<file path="config.mk">
export PLATFORM = asap7
export DESIGN_NAME = ber_test_ctrl
export DESIGN_NICKNAME = d
export VERILOG_FILES = /design/src/rtl/ber_test_ctrl_pkg.sv /design/src/rtl/ber_test_ctrl_bit_fifo.sv /design/src/rtl/ber_test_ctrl.sv
export SDC_FILE = /design/constraint.sdc
export NUM_CORES = 1
export LEC_CHECK = 0
export BUFFER_PORTS_ARGS = -buffer_cell BUFx2_ASAP7_75t_R
export CORE_MARGIN = 3
export CORE_UTILIZATION = 60
export CORNER = TC
export DETAILED_ROUTE_END_ITERATION = 16
export GPL_TIMING_DRIVEN = 0
export PLACE_DENSITY = 0.82
export RECOVER_POWER = 100
export SLEW_MARGIN = 40
export SYNTH_ARGS = -nofsm -noshare
export SYNTH_HDL_FRONTEND = slang
export SYNTH_SLANG_ARGS = --single-unit
</file>
<file path="constraint.sdc">
# times in ps, capacitances in fF
create_clock -name clk -period 630 [get_ports clk]
set_clock_uncertainty 10 [all_clocks]
set_input_delay 126 -clock clk [delete_from_list [all_inputs] [get_ports clk]]
set_output_delay 126 -clock clk [all_outputs]
set_load 5 [all_outputs]
</file>
<file path="src/rtl/ber_test_ctrl_pkg.sv">
// Shared types and defaults for the BER test sequencer and its tx-bit buffer.
package ber_test_ctrl_pkg;

  localparam int unsigned CNT_W_DEF = 32;

  typedef enum logic [2:0] {
    ST_IDLE,
    ST_CHAIN_RST,
    ST_FLUSH,
    ST_MEASURE,
    ST_DONE
  } state_t;

  // States in which tx bits are buffered and rx bits consumed
  function automatic logic in_window(input state_t s);
    return (s == ST_FLUSH) || (s == ST_MEASURE);
  endfunction

endpackage

</file>
<file path="src/rtl/ber_test_ctrl_bit_fifo.sv">
// 1-bit first-word-fall-through FIFO holding transmitted bits until their echo returns.
module ber_test_ctrl_bit_fifo #(
  parameter int unsigned DEPTH = 16
) (
  input  logic clk,
  input  logic rst,
  input  logic clr,
  input  logic push,
  input  logic pop,
  input  logic wr_data,
  output logic rd_data_c,
  output logic ovf_c,
  output logic unf_c
);

  localparam int unsigned AW = $clog2(DEPTH);

  logic [AW:0]      wr_ptr;
  logic [AW:0]      rd_ptr;
  logic [DEPTH-1:0] mem;
  logic             full_c;
  logic             empty_c;
  logic             do_push_c;
  logic             do_pop_c;

  // Extra pointer MSB distinguishes full from empty
  always_comb begin
    empty_c   = (wr_ptr == rd_ptr);
    full_c    = (wr_ptr[AW] != rd_ptr[AW]) && (wr_ptr[AW-1:0] == rd_ptr[AW-1:0]);
    unf_c     = pop && empty_c;
    ovf_c     = push && full_c && !pop;
    do_pop_c  = pop && !empty_c;
    do_push_c = push && (!full_c || do_pop_c);
    rd_data_c = mem[rd_ptr[AW-1:0]];
  end

  always_ff @(posedge clk or posedge rst) begin
    if (rst) begin
      wr_ptr <= '0;
      rd_ptr <= '0;
    end else if (clr) begin
      wr_ptr <= '0;
      rd_ptr <= '0;
    end else begin
      if (do_push_c) wr_ptr <= wr_ptr + (AW+1)'(1);
      if (do_pop_c)  rd_ptr <= rd_ptr + (AW+1)'(1);
    end
  end

  // Storage needs no reset: contents are never read while empty
  always_ff @(posedge clk) begin
    if (do_push_c) mem[wr_ptr[AW-1:0]] <= wr_data;
  end

endmodule

</file>
<file path="src/rtl/ber_test_ctrl.sv">
// BER run sequencer: resets and enables the datapath chain, compares echoed bits, reports result.
module ber_test_ctrl
  import ber_test_ctrl_pkg::*;
#(
  parameter int unsigned TEST_BITS  = 1000,
  parameter int unsigned FLUSH_BITS = 8,
  parameter int unsigned RST_CYCLES = 4,
  parameter int unsigned FIFO_DEPTH = 16,
  parameter int unsigned ERR_LIMIT  = 0,
  parameter int unsigned CNT_W      = CNT_W_DEF
) (
  input  logic             clk,
  input  logic             rst,
  input  logic             start,
  input  logic             abort,
  output logic             chain_rstn,
  output logic             chain_en,
  input  logic             tx_bit,
  input  logic             tx_bit_valid,
  input  logic             rx_bit,
  input  logic             rx_bit_valid,
  output logic             busy,
  output logic             done,
  output logic             pass,
  output logic             fifo_err,
  output logic [CNT_W-1:0] bit_count,
  output logic [CNT_W-1:0] err_count
);

  localparam int unsigned RC_W = (RST_CYCLES > 1) ? $clog2(RST_CYCLES) : 1;
  localparam int unsigned FL_W = (FLUSH_BITS > 1) ? $clog2(FLUSH_BITS) : 1;

  state_t            state;
  logic [RC_W-1:0]   rst_cnt;
  logic [FL_W-1:0]   flush_cnt;

  logic              start_go_c;
  logic              push_c;
  logic              pop_c;
  logic              fifo_head_c;
  logic              fifo_ovf_c;
  logic              fifo_unf_c;
  logic              last_bit_c;
  logic [CNT_W-1:0]  bit_next_c;
  logic [CNT_W-1:0]  err_next_c;

  always_comb begin
    start_go_c = start && !abort && ((state == ST_IDLE) || (state == ST_DONE));
    push_c     = tx_bit_valid && in_window(state);
    pop_c      = rx_bit_valid && in_window(state);
    bit_next_c = bit_count + CNT_W'(1);
    last_bit_c = (bit_next_c == CNT_W'(TEST_BITS));
    err_next_c = err_count;
    if ((rx_bit != fifo_head_c) && (err_count != '1)) err_next_c = err_count + CNT_W'(1);
  end

  ber_test_ctrl_bit_fifo #(
    .DEPTH (FIFO_DEPTH)
  ) u_fifo (
    .clk       (clk),
    .rst       (rst),
    .clr       (start_go_c),
    .push      (push_c),
    .pop       (pop_c),
    .wr_data   (tx_bit),
    .rd_data_c (fifo_head_c),
    .ovf_c     (fifo_ovf_c),
    .unf_c     (fifo_unf_c)
  );

  // Sequencer with registered outputs; abort outranks start, FIFO faults outrank compares
  always_ff @(posedge clk or posedge rst) begin
    if (rst) begin
      state      <= ST_IDLE;
      rst_cnt    <= '0;
      flush_cnt  <= '0;
      chain_rstn <= 1'b0;
      chain_en   <= 1'b0;
      busy       <= 1'b0;
      done       <= 1'b0;
      pass       <= 1'b0;
      fifo_err   <= 1'b0;
      bit_count  <= '0;
      err_count  <= '0;
    end else if (abort && (state != ST_IDLE)) begin
      state      <= ST_IDLE;
      chain_rstn <= 1'b0;
      chain_en   <= 1'b0;
      busy       <= 1'b0;
      done       <= 1'b0;
      pass       <= 1'b0;
    end else if (start_go_c) begin
      state      <= ST_CHAIN_RST;
      rst_cnt    <= '0;
      flush_cnt  <= '0;
      chain_rstn <= 1'b0;
      chain_en   <= 1'b0;
      busy       <= 1'b1;
      done       <= 1'b0;
      pass       <= 1'b0;
      fifo_err   <= 1'b0;
      bit_count  <= '0;
      err_count  <= '0;
    end else begin
      case (state)
        ST_CHAIN_RST: begin
          if (rst_cnt == RC_W'(RST_CYCLES - 1)) begin
            state      <= (FLUSH_BITS == 0) ? ST_MEASURE : ST_FLUSH;
            chain_rstn <= 1'b1;
            chain_en   <= 1'b1;
          end else begin
            rst_cnt <= rst_cnt + RC_W'(1);
          end
        end
        ST_FLUSH, ST_MEASURE: begin
          if (fifo_ovf_c || fifo_unf_c) begin
            state    <= ST_DONE;
            fifo_err <= 1'b1;
            chain_en <= 1'b0;
            busy     <= 1'b0;
            done     <= 1'b1;
            pass     <= 1'b0;
          end else if (pop_c && (state == ST_FLUSH)) begin
            flush_cnt <= flush_cnt + FL_W'(1);
            if (flush_cnt == FL_W'(FLUSH_BITS - 1)) state <= ST_MEASURE;
          end else if (pop_c) begin
            bit_count <= bit_next_c;
            err_count <= err_next_c;
            if (last_bit_c) begin
              state    <= ST_DONE;
              chain_en <= 1'b0;
              busy     <= 1'b0;
              done     <= 1'b1;
              pass     <= (err_next_c <= CNT_W'(ERR_LIMIT));
            end
          end
        end
        default: ;
      endcase
    end
  end

endmodule

</file>
=== Yosys cells after proc, flatten, opt, wreduce, memory -nomap -nowiden ===
Index checks and enable logic that the tools add are counted.

* Register bits after elaboration: 104
* Input bits: 8
* Output and inout port bits: 70
* Word-level logic and storage cells: 161

* $add $sub $neg: 6
* Order comparisons: 4
* Eq/ne operators: 23
* Muxes and demuxes: 67
* Bitwise gates (word level): 1
* Reductions and logical operators: 46

{| class="wikitable"
|+ Operators with widths
! cell !! count
|-
| two-way mux 32 bit || 11
|-
| adder 32 x 1 -> 32 bit, second input constant || 2
|-
| two-way mux 3 bit || 12
|-
| equality test 32 x 10 -> 1 bit, second input constant || 1
|-
| less-or-equal comparator 32 x 1 -> 1 bit, second input constant || 1
|-
| two-way mux 1 bit || 32
|-
| != test 32 bit, second input constant || 1
|-
| two-way mux 5 bit || 4
|-
| != test 6 bit, second input constant || 3
|-
| bitwise mux 16 bit || 1
|-
| != test 5 bit, second input constant || 3
|-
| AND reduction 5 bit || 3
|-
| logical AND 1 bit || 14
|-
| nonzero test 2 bit || 7
|-
| nonzero test 3 bit || 4
|-
| nonzero test 4 bit || 3
|-
| adder 5 x 1 -> 5 bit, second input constant || 2
|-
| less-than comparator 4 x 5 -> 1 bit, second input constant || 2
|-
| != test 4 bit, second input constant || 2
|-
| AND reduction 4 bit || 2
|-
| equality test 3 x 2 -> 1 bit, second input constant || 2
|-
| equality test 3 bit, second input constant || 2
|-
| two-way mux 2 bit || 3
|-
| != test 2 bit, second input constant || 3
|-
| other kinds (19) || 27
|}

=== Depth between registers and ports, before layout ===
Gate-level depths: netlist (run 1).

* Word-level depth: 13
* Depth in mapped cells: 13
* Gate-level depth less buffers: 10

=== By module ===
Synthesis (run 1) repeated with hierarchy kept, for this count alone.

* Cells, all modules: 829
* Area total of the unflattened synthesis: 106.347 sq um

{| class="wikitable"
|+ Modules (own cells, without submodules)
! module !! instances !! cells an instance !! area each (sq um) !! seq. area each (sq um)
|-
| ber_test_ctrl || 1 || 636 || 81.910 || 29.568
|-
| ber_test_ctrl_bit_fifo || 1 || 193 || 24.436 || 8.456
|}

=== Least setup slack after synthesis (run 1) ===
Ideal clock, no wire load.

* Path type: reg-to-reg
* Start point: register bit_count[2]
* End point: register pass
* Library setup time: 28.3 ps
* Arrival time: 474.0 ps
* Path slack: 117.7 ps
* Cell stages (with the launch flop): 13
* Buffers on the path: 3
* Period minus slack after synthesis: 512.3 ps
* Cells stage by stage: DFFASRHQNx1 OR5x1 BUFx6f OR4x1 BUFx6f OR5x1 BUFx6f OR4x1 AO221x1 OA31x2 OA21x2 OR5x1 OAI22x1

* Longest elaborated chain between the ends: 4

{| class="wikitable"
|+ RTL lines
! item !! RTL line !! text
|-
| start: declaration || ber_test_ctrl.sv:26 || <nowiki>output logic [CNT_W-1:0] bit_count,</nowiki>
|-
| start signal: assignment || ber_test_ctrl.sv:127 || <nowiki>bit_count <= bit_next_c;</nowiki>
|-
| adder 32 x 1 -> 32 bit || ber_test_ctrl.sv:51 || <nowiki>bit_next_c = bit_count + CNT_W'(1);</nowiki>
|-
| equality test 32 x 10 -> 1 bit || ber_test_ctrl.sv:52 || <nowiki>last_bit_c = (bit_next_c == CNT_W'(TEST_BITS));</nowiki>
|-
| nonzero test 4 bit (no line) || -- ||
|-
| AND reduction 4 bit (no line) || -- ||
|-
| end signal: assignment || ber_test_ctrl.sv:134 || <nowiki>pass <= (err_next_c <= CNT_W'(ERR_LIMIT));</nowiki>
|-
| end: declaration || ber_test_ctrl.sv:24 || <nowiki>output logic pass,</nowiki>
|}

Every way passes these cells.
A chain may end at the register's enable or synchronous reset.

=== Final worst setup path (run 1) ===
Same ends and word-level chain as after synthesis.

==> results by group, run 1 <==
Synthesis
  – Cell count after synthesis: around 790
  – Asr flop ratio synth: approximately 85%
  – Ys flop type: DFFASRHQNx1
  – Syn avg cell area: 0.127 um2
  – Most area-hungry cell type in the Yosys netlist: DFFASRHQNx1
  – Most frequent cell after synthesis: INVx1
  – Syn. warnings: 1
  – Most frequent cells after synthesis: INVx1 (104), AO21x1 (92), DFFASRHQNx1 (88)
  – Library cells used by synthesis: 39
  – Post-synth top area share: about a third
  – Main area contributors after synthesis: DFFASRHQNx1 (33%), AO21x1 (8.0%), AND3x1 (5.8%)
  – Mapped cell area: slightly above 100 um2
  – Yosys reg bits: around 100
  – Seq/Total Area, Yosys: 37.7%

Finish
  – Nets: between 900 and 1000
  – ANT cells: 0
  – Fillers: ~960
  – P&R area growth vs syn: 14.2%
  – Core Util, Final: a little over two thirds
  – Layout cell share with drive strength beyond 1: roughly 30%

Clock network
  – Post-CTS Setup Repair Bufs: 0
  – Resize count post-CTS: 0
  – Max Root-Sink Buffers: 2
  – TritonCTS buffer count: 9
  – Worst-skew pair later-pin latency: ~70 ps
  – Clock sink total: between 100 and 150
  – Hold-fix buffers at CTS: 0
  – CTS tree: done
  – Depth of the CTS H-tree: 3
  – Clk root buf: BUFx4
  – Clock-pin transition on the worst setup and hold timing paths: roughly 32 ps

Timing
  – RSZ-0062 raised after global routing: false
  – Worst slew pin tran: about 260 ps
  – Number of max-slew violations in the final report: 0
  – Final Hold Fails: 0
  – Period utilization: between 80% and 90%
  – Worst hold slack: between 40 and 50 ps
  – Setup-failing EPs final: 0
  – Setup TNS: 0 ps
  – Rel. slew slack: around a fifth
  – Tmin final: about 560 ps
  – Setup ws final: 65.7 ps
  – FMAX: roughly 1800 MHz

Worst setup path
  – Critical Path AT: 604 ps
  – Critical Path Max Stage Delay: about 82 ps
  – R2R depth: 12
  – CP Max Fanout: 8
  – Kind of cell adding the most delay to the critical path: simple AND/OR/NAND/NOR gates
  – Worst Path Required: ~670 ps
  – Critical path capture point type: flop
  – CP Depth: 12
  – CP Class: flop to flop
  – CP max stage cell: DFFASRHQNx1
  – Startpoint Class: flop
  – CP Buf/Inv Count: 3
  – Crit-path cells: OR5x1 > BUFx2 > OR4x1 > BUFx2 > OR5x1 > BUFx2 > OR4x1 > AO221x1 > OA31x2 > OA21x2 > OR5x1 > OAI22x1

Place
  – RD Place Congestion: about 0.57
  – Setup Slack @ Placement: 92.7 ps
  – Port Buf Inserts: 77
  – Detailed placer's ending HPWL: ~1.8 mm

Power and ir drop
  – PwrDens: between 6000 and 7000 nW/um2
  – Peak VDD IR: around 0.0025 V
  – Lkg Pwr: 94.5 nW

Detailed routing
  – First-pass detailed-route iteration total: 4
  – Number of vias per cell: between 7 and 8
  – WL per Instance: ~2.3 um
  – Routed Wire Length: 2.42 mm
  – Vias: between 8000 and 9000
  – # DRC: 0
  – Iteration-0 DRC count of the detailed router: ~190
  – Antenna Violating Nets Remaining: 0

GRT
  – M2 usage in global routing: 18.1%
  – Largest net degree at the start of global routing: 33
  – First-pass GRT wire length: approximately 3.7 mm
  – M4 Track Usage GR: under 10%
  – Vias in the first global route: slightly below 7000
  – Tot GR Track Use: between 7 and 8%
  – Top Usage Layer GRT: M2
  – M3 Track Usage GR: ~15%
  – Grt ovf: 0

Die
  – Num ports: 78
  – Num rows: 47
  – Die Y: ~19 um
  – Chip Width: roughly 19 um
  – Full die area: ~360 um2
  – Core Area: ~160 um2
  – Initial Util: 61.6%

Outcome
  – Outcome: completed

Worst hold path
  – Hold WC Path Type: flop to flop
  – Worst Hold Depth: 1

Job
  – MaxCap Viol Count: 0
## where the power goes
group / total [mW] / switching, mW / internal (mW)
combinational: 0.396 / 0.224 / 0.172
clock: 0.134 / 0.0683 / 0.0658
sequential: 0.245 / 0.0383 / 0.207
## per-layer routing
metal	routed length (um)	vias to the layer above
M3	1150	607
M6	5	0
M4	348	72
M2	847	4359
M7	0	-
M1	-	2969
M5	71	4
## kinds of logic after synthesis
family / synth area share (%)
buffers and inverters: 8.32
other: 0.0434
AO/OA/AOI/OAI: 20.8
XOR/XNOR: 5.57
flip-flops: 37.7
AND/OR/NAND/NOR: 27.6
## state kept, by name (all words and copies together) (netlist names)
register       count
flush_cnt          3
chain_en           1
u_fifo.mem        16
u_fifo.wr_ptr      5
done               1
rst_cnt            2
state              3
err_count         32
u_fifo.rd_ptr      5
bit_count         32
pass               1
fifo_err           1
chain_rstn         1
busy               1
## worst paths after layout
path                                          start                   endpoint  slack, ps
setup / recovery           bit_count[2]$_DFFE_PP0P_           pass$_DFFE_PP0P_         66
hold / removal                     pass$_DFFE_PP0P_           pass$_DFFE_PP0P_         48
setup reg to reg           bit_count[2]$_DFFE_PP0P_           pass$_DFFE_PP0P_         66
hold reg to reg                    pass$_DFFE_PP0P_           pass$_DFFE_PP0P_         48
max in group asynchronous                       rst  err_count[18]$_DFFE_PP0P_        351
min in group asynchronous                       rst       fifo_err$_DFFE_PP0P_        100
## area by class of cell
class / instances / area [um2] / area share (%)
plain buffers: 49 / 3.57 / 3.10
clock buffers: 14 / 2.07 / 1.80
clock inverters: 2 / 0.190 / 0.165
inverters: 104 / 4.55 / 3.95
multi-input cells: 533 / 54.4 / 47.2
flip-flops and latches: 104 / 38.0 / 33.0
well taps: 94 / 2.74 / 2.38
tie cells: 88 / 3.85 / 3.34
repair buffers: 79 / 5.76 / 5.00
## cells in the final DEF, fill, tap and decap left out, drive strengths merged, types with 2 or more instances in the layout
master and instances:
AND2 23, AND3 67, AND4 12, AND5 3, AO21 92, AO22 2
AO221 2, AO31 2, AO32 4, AOI21 7, AOI211 2, BUF 142
DFFASRHQN 88, DFFHQN 16, INV 106, NAND2 41, NAND3 5, NOR2 39
NOR3 5, OA21 34, OA211 12, OA33 3, OAI21 34, OAI22 2
OR2 27, OR3 44, OR4 18, OR5 14, TIEHI 88, XNOR2 33
XOR2 2
## per-stage QoR
step                std cells  power [mW]  area (um2)
finish                   1067       0.775         115
global route             1067       0.800         115
CTS                      1067       0.776         116
detailed placement       1051       0.646         114
global placement         1049       0.641         113
floorplan                 878       0.580         105
No activity file was read; power rests on OpenSTA's default activity.
==> inputs of run 2 (changes only) <==
--- a/config.mk
+++ b/config.mk
@@ -5,7 +5,9 @@
 export SDC_FILE = /design/constraint.sdc
 export NUM_CORES = 1
 export LEC_CHECK = 0
+export ABC_AREA = 1
 export BUFFER_PORTS_ARGS = -buffer_cell BUFx2_ASAP7_75t_R
+export CORE_ASPECT_RATIO = 1.5
 export CORE_MARGIN = 3
 export CORE_UTILIZATION = 60
 export CORNER = TC
==> run 2 against run 1 <==
  * Critical path depth is 1 lower
  * First-iteration DRC count is 5.4% lower
  * Cell count is 6.8% higher
  * Total power is 2.4% higher
  * Worst setup slack better by 82 ps
  * Sequential power hardly changed
  * Critical path type unchanged
==> results by group, run 2 <==
Clock network
  – Max Root-Sink Buffers: 2
  – TritonCTS buffer count: 9
  – Clock-pin transition on the worst setup and hold timing paths: 31 ps
  – Hold-fix buffers at CTS: 0
  – Depth of the CTS H-tree: 3
  – CTS tree: done
  – Post-CTS Setup Repair Bufs: 0
  – Clk root buf: BUFx4
  – Resize count post-CTS: 0
  – Worst-skew pair later-pin latency: 68 ps
  – Clock sink total: between 100 and 150

Synthesis
  – Syn avg cell area: about 0.13 um2
  – Library cells used by synthesis: 36
  – Most frequent cells after synthesis: NOR2x1 (129), INVx1 (125), NAND2x1 (95)
  – Most frequent cell after synthesis: NOR2x1
  – Yosys reg bits: 104
  – Cell count after synthesis: 840
  – Syn. warnings: 1
  – Post-synth top area share: 31.3%
  – Asr flop ratio synth: between 80% and 90%
  – Most area-hungry cell type in the Yosys netlist: DFFASRHQNx1
  – Seq/Total Area, Yosys: a little over a third
  – Mapped cell area: between 100 and 150 um2
  – Main area contributors after synthesis: DFFASRHQNx1 (31%), NOR2x1 (11%), NAND2x1 (7.8%)
  – Ys flop type: DFFASRHQNx1

Job
  – MaxCap Viol Count: 0

Timing
  – Number of max-slew violations in the final report: 0
  – FMAX: 2070 MHz
  – Rel. slew slack: 18.8%
  – Setup-failing EPs final: 0
  – Worst slew pin tran: 260 ps
  – Final Hold Fails: 0
  – Period utilization: roughly 77%
  – Worst hold slack: roughly 46 ps
  – Tmin final: roughly 480 ps
  – Setup TNS: 0 ps
  – RSZ-0062 raised after global routing: false

Finish
  – Core Util, Final: between 70% and 80%
  – Area of the multi-input gates: around 60 um2
  – Most frequent cells in the layout: INVx1 (133), NOR2x1 (131), BUFx2 (102)
  – Layout cell share with drive strength beyond 1: about 21%
  – Post-route design area: 121 um2
  – Sequential Area: about 38 um2
  – Fillers: about 1000
  – Nets: ~1000
  – P&R area growth vs syn: 13.7%
  – Commonest non-fill, non-tap cell in the layout: INVx1
  – ANT cells: 0

Power and ir drop
  – Reg power frac: 30.8%
  – Clock share of power: about 15%
  – Comb power frac: between 50% and 60%
  – Sw Ratio: 47.4%
  – PwrDens: 6550 nW/um2
  – Peak VDD IR: roughly 0.0033 V
  – Cell-internal power: about 0.42 mW
  – Switching power: ~0.38 mW
  – Lkg Pwr: ~90 nW

Die
  – Full die area: 377 um2
  – Initial Util: about three fifths
  – Num ports: between 70 and 80
  – Num rows: about 60
  – Chip Width: between 15 and 20 um
  – Core Area: between 150 and 200 um2
  – Die Y: 22.3 um

Detailed routing
  – Vias: slightly below 8000
  – Iteration-0 DRC count of the detailed router: roughly 180
  – First-pass detailed-route iteration total: 4
  – Antenna Violating Nets Remaining: 0
  – # DRC: 0
  – Routed Wire Length: 2.37 mm
  – Number of vias per cell: roughly 7
  – WL per Instance: between 2 and 2.5 um

Worst setup path
  – Critical path capture point type: flop
  – Worst Path Required: 668 ps
  – CP startpoint: u_fifo.rd_ptr[0]$_DFFE_PP0P_
  – CP Class: flop to flop
  – RR Startpoint: u_fifo.rd_ptr[0]$_DFFE_PP0P_
  – R2R depth: 11
  – CP Max Fanout: 10
  – Reg2Reg Capture Point: err_count[29]$_DFFE_PP0P_
  – Critical Path AT: about 520 ps
  – Startpoint Class: flop
  – Worst R2R Setup Slack: about 150 ps

Worst hold path
  – Hold EP: err_count[15]$_DFFE_PP0P_
  – Worst Hold Depth: 1
  – Hold Startpoint: err_count[15]$_DFFE_PP0P_
  – Hold WC Path Type: flop to flop

GRT
  – Largest net degree at the start of global routing: 33
  – Grt ovf: 0
  – First-pass GRT wire length: between 3 and 4 mm
  – Tot GR Track Use: between 7 and 8%
  – Vias in the first global route: 7259

Place
  – Placed inst area: 120 um2
  – Port Buf Inserts: just under 80
  – Detailed placer's ending HPWL: a little under 2 mm
  – RD Place Congestion: ~0.6

Outcome
  – Outcome: completed
run 2: cell count changes in the layout (fill, tap and decap cells not counted), moves of 29 or more:
cell and change:
AO21x1 -59, AO32x1 +46, INVx1 +29, NAND2x1 +54, NOR2x1 +92, OR3x1 -38, XNOR2x2 -29
run 2: logic make-up after synthesis:
family | share of synthesized area, %
simple gates | 32.2
compound gates | 18.8
buf+inv | 8.24
flops | 35.7
xor+xnor | 4.99
other cells | 0.0410
run 2: worst max-delay path by stage:
stage | endpoint | slack [ps] | depth (start not counted)
after floorplan | err_count[15]$_DFFE_PP0P_ | 209 | 10
after global placement | err_count[21]$_DFFE_PP0P_ | 154 | 10
after detailed placement | err_count[21]$_DFFE_PP0P_ | 149 | 10
after CTS | pass$_DFFE_PP0P_ | 163 | 16
after global routing | pass$_DFFE_PP0P_ | 128 | 16
final | err_count[29]$_DFFE_PP0P_ | 147 | 11
run 2: routing by layer:
layer  up-vias  routed length (um)  share of wire (%)  GRT usage, %
M7           -                   0                  0             0
M6           0                   0                  0             0
M5           0                  45                1.9          1.37
M4          63                 233                9.8          1.92
M3         431                1340                 56          17.6
M2        4340                 756                 32          14.8
M1        3017                   -                  -             -
run 2: worst max-delay path, cell delays in order (launching register included):
cell	delay, ps
DFFASRHQNx1	76
BUFx2	48
XNOR2x2	36
AND4x1	35
AND2x2	26
AOI21x1	12
OR2x2	26
BUFx2	30
AND2x2	30
NOR2x1	33
INVx1	63
OAI22x1	31
run 2: power by group through the flow:
stage,Combinational (mW),Clock (mW),Sequential [mW]
floorplan,0.373,0,0.246
global placement,0.427,0,0.250
detailed placement,0.432,0,0.251
CTS,0.434,0.121,0.245
global route,0.450,0.126,0.248
finish,0.429,0.120,0.244
run 2: layout make-up:
type                    count  share of cell area, %
well taps                 118                   2.84
plain buffers              27                   1.95
tie cells                  88                   3.17
clock inverters             2                  0.180
repair buffers             79                   4.75
inverters                 138                   5.09
flip-flops and latches    104                   31.4
clock buffers              14                   1.44
multi-input cells         570                   49.2
run 2: through the flow:
step | std cells | setup slack [ps] | total power, mW
2_1_floorplan | 927 | 209 | 0.618
3_3_place_gp | 1122 | 154 | 0.677
3_5_place_dp | 1124 | 149 | 0.683
4_1_cts | 1140 | 163 | 0.800
5_1_grt | 1140 | 128 | 0.824
6_report | 1140 | 147 | 0.794
==> inputs of run 3 (changes only) <==
--- a/config.mk
+++ b/config.mk
@@ -5,15 +5,15 @@
 export SDC_FILE = /design/constraint.sdc
 export NUM_CORES = 1
 export LEC_CHECK = 0
-export ABC_AREA = 1
+export ABC_AREA = 0
 export BUFFER_PORTS_ARGS = -buffer_cell BUFx2_ASAP7_75t_R
 export CORE_ASPECT_RATIO = 1.5
 export CORE_MARGIN = 3
-export CORE_UTILIZATION = 60
+export CORE_UTILIZATION = 54
 export CORNER = TC
 export DETAILED_ROUTE_END_ITERATION = 16
 export GPL_TIMING_DRIVEN = 0
-export PLACE_DENSITY = 0.82
+export PLACE_DENSITY = 0.78
 export RECOVER_POWER = 100
 export SLEW_MARGIN = 40
 export SYNTH_ARGS = -nofsm -noshare
==> constraint.sdc (replaced) <==
# times in ps, capacitances in fF
create_clock -name clk -period 390 [get_ports clk]
set_clock_uncertainty 10 [all_clocks]
set_input_delay 78 -clock clk [delete_from_list [all_inputs] [get_ports clk]]
set_output_delay 78 -clock clk [all_outputs]
set_load 5 [all_outputs]
==> run 3 against run 2 <==
  * The flow now finishes with violations (negative setup slack)
  * Core utilization down 1.1 points
  * Flip-flop and latch count unchanged
  * Non-clock buffer count up 79
  * Largest power group unchanged
  * First-iteration DRC count up 16%
==> results by group, run 3 (same netlist as run 1, synthesis figures left out) <==
Outcome
  – Outcome: finished, violations left
  – Violated checks: negative setup slack

Finish
  – Post-route design area: 126 um2
  – Core Util, Final: between 60 and 70%
  – P&R area growth vs syn: 25.5%
  – Most frequent cells in the layout: BUFx2 (112), INVx1 (103), AO21x1 (92)
  – Nets: 1033
  – Commonest non-fill, non-tap cell in the layout: BUFx2
  – ANT cells: 0
  – Layout cell share with drive strength beyond 1: about 36%

Place
  – Placed inst area: around 110 um2
  – RD Place Congestion: roughly 0.61
  – Port Buf Inserts: 77
  – Detailed placer's ending HPWL: around 2 mm

Clock network
  – Hold-fix buffers at CTS: 0
  – Clk root buf: BUFx4
  – Max Root-Sink Buffers: 2
  – Clock sink total: between 100 and 150
  – Worst-skew pair later-pin latency: 72 ps
  – TritonCTS buffer count: 9
  – Depth of the CTS H-tree: 3
  – Clock-pin transition on the worst setup and hold timing paths: 32 ps
  – CTS tree: done

Worst setup path
  – CP max stage cell: DFFASRHQNx1
  – CP Buf/Inv Count: 2
  – Critical Path AT: about 550 ps
  – CP Max Fanout: 5
  – CP Class: flop to flop
  – Crit-path most repeated cell: OR5x1
  – Worst Path Required: ~430 ps
  – Critical Path Max Stage Delay: around 80 ps
  – Kind of cell adding the most delay to the critical path: simple AND/OR/NAND/NOR gates
  – CP startpoint: err_count[1]$_DFFE_PP0P_
  – Startpoint Class: flop
  – Critical path capture point type: flop
  – Crit-path cells: OR5x1 > OR3x2 > NOR2x2 > NAND3x1 > OR5x1 > BUFx6f > BUFx3 > AO222x2 > OR5x1 > OR5x1 > OAI22x1
  – RR Startpoint: err_count[1]$_DFFE_PP0P_

GRT
  – Tot GR Track Use: roughly 8%
  – Largest net degree at the start of global routing: 35
  – First-pass GRT wire length: 3.94 mm
  – Vias in the first global route: 7469
  – Grt ovf: 0

Worst hold path
  – Hold WC Path Type: input pin to flop
  – Hold Startpoint: tx_bit

Timing
  – Rel. slew slack: 34.7%
  – Setup ws final: -121 ps
  – Setup-failing EPs final: 92
  – Number of max-slew violations in the final report: 0
  – Final Hold Fails: 0
  – FMAX: 1960 MHz
  – RSZ-0062 raised after global routing: true
  – Period utilization: 131%
  – Worst slew pin tran: 209 ps
  – Tmin final: 511 ps

Detailed routing
  – WL per Instance: about 2.4 um
  – # DRC: 0
  – Vias: between 8000 and 9000
  – Routed Wire Length: 2.79 mm
  – First-pass detailed-route iteration total: 4
  – Antenna Violating Nets Remaining: 0
  – Number of vias per cell: 7.26
  – Iteration-0 DRC count of the detailed router: between 200 and 250

Power and ir drop
  – PwrDens: about 11000 nW/um2
  – Peak VDD IR: about 0.0081 V
  – Lkg Pwr: between 100 and 150 nW

Die
  – Num ports: 78
  – Core Area: roughly 180 um2
  – Num rows: 61
  – Chip Width: between 15 and 20 um
  – Die Y: around 23 um
  – Initial Util: 55.0%
  – Full die area: between 300 and 400 um2

Job
  – MaxCap Viol Count: 0
## run 3: layout make-up
type	instances	area (um2)
clock buffer	12	1.91
inverter	104	4.56
multi-input combinational	533	56.4
sequential	104	38.0
tap	122	3.56
tie	88	3.85
clock inverter	4	0.350
buffer	44	5.13
fill	1003	56.7
timing repair buffer	141	12.7
## run 3: metrics by stage
step	instances	hold slack (ps)	setup TNS (ps)	worst slack (ps)	power (mW)
final	1152	26.2	-2960	-121	1.44
after global routing	1152	21.7	-3856	-125	1.48
after CTS	1125	3.30	-1323	-112	1.33
after global placement	1077	47.7	-3757	-138	1.05
after detailed placement	1079	48.9	-2386	-135	1.06
after floorplan	878	45.0	-717	-114	0.945
## run 3: report_power, final
part           internal [mW]  switching, mW  leakage, nW  total [mW]
combinational          0.412          0.416         97.6       0.828
clock                  0.103          0.115         3.05       0.218
sequential             0.334         0.0603         16.5       0.394
total                  0.848          0.592          117        1.44
## run 3: path summary, 6_finish.rpt
kind,end,slack (ps),cells after the start
hold / removal,u_fifo.mem[0]$_DFFE_PP_,26,2
max in group asynchronous,err_count[1]$_DFFE_PP0P_,176,3
hold reg to reg,flush_cnt[2]$_DFFE_PP0P_,48,1
setup / recovery,pass$_DFFE_PP0P_,-121,11
min in group asynchronous,err_count[15]$_DFFE_PP0P_,43,2
setup reg to reg,pass$_DFFE_PP0P_,-121,11
## run 3: routing by layer
layer | wire (um) | track usage [%] | vias up | share of wire (%)
M1 | - | - | 3081 | -
M7 | 16 | 0.351 | - | 0.57
M3 | 1580 | 19.0 | 570 | 57
M4 | 300 | 2.92 | 100 | 11
M5 | 93 | 2.25 | 7 | 3.3
M6 | 2 | 0 | 8 | 0.072
M2 | 791 | 13.8 | 4600 | 28
## run 3: repair_timing
action | CTS | global route
pin swaps | 21 | 38
hold endpoints to repair | 0 | 0
setup buffers | 30 | 25
setup endpoints to repair | 70 | 59
gates cloned | 1 | 6
gates resized for setup | 49 | 74
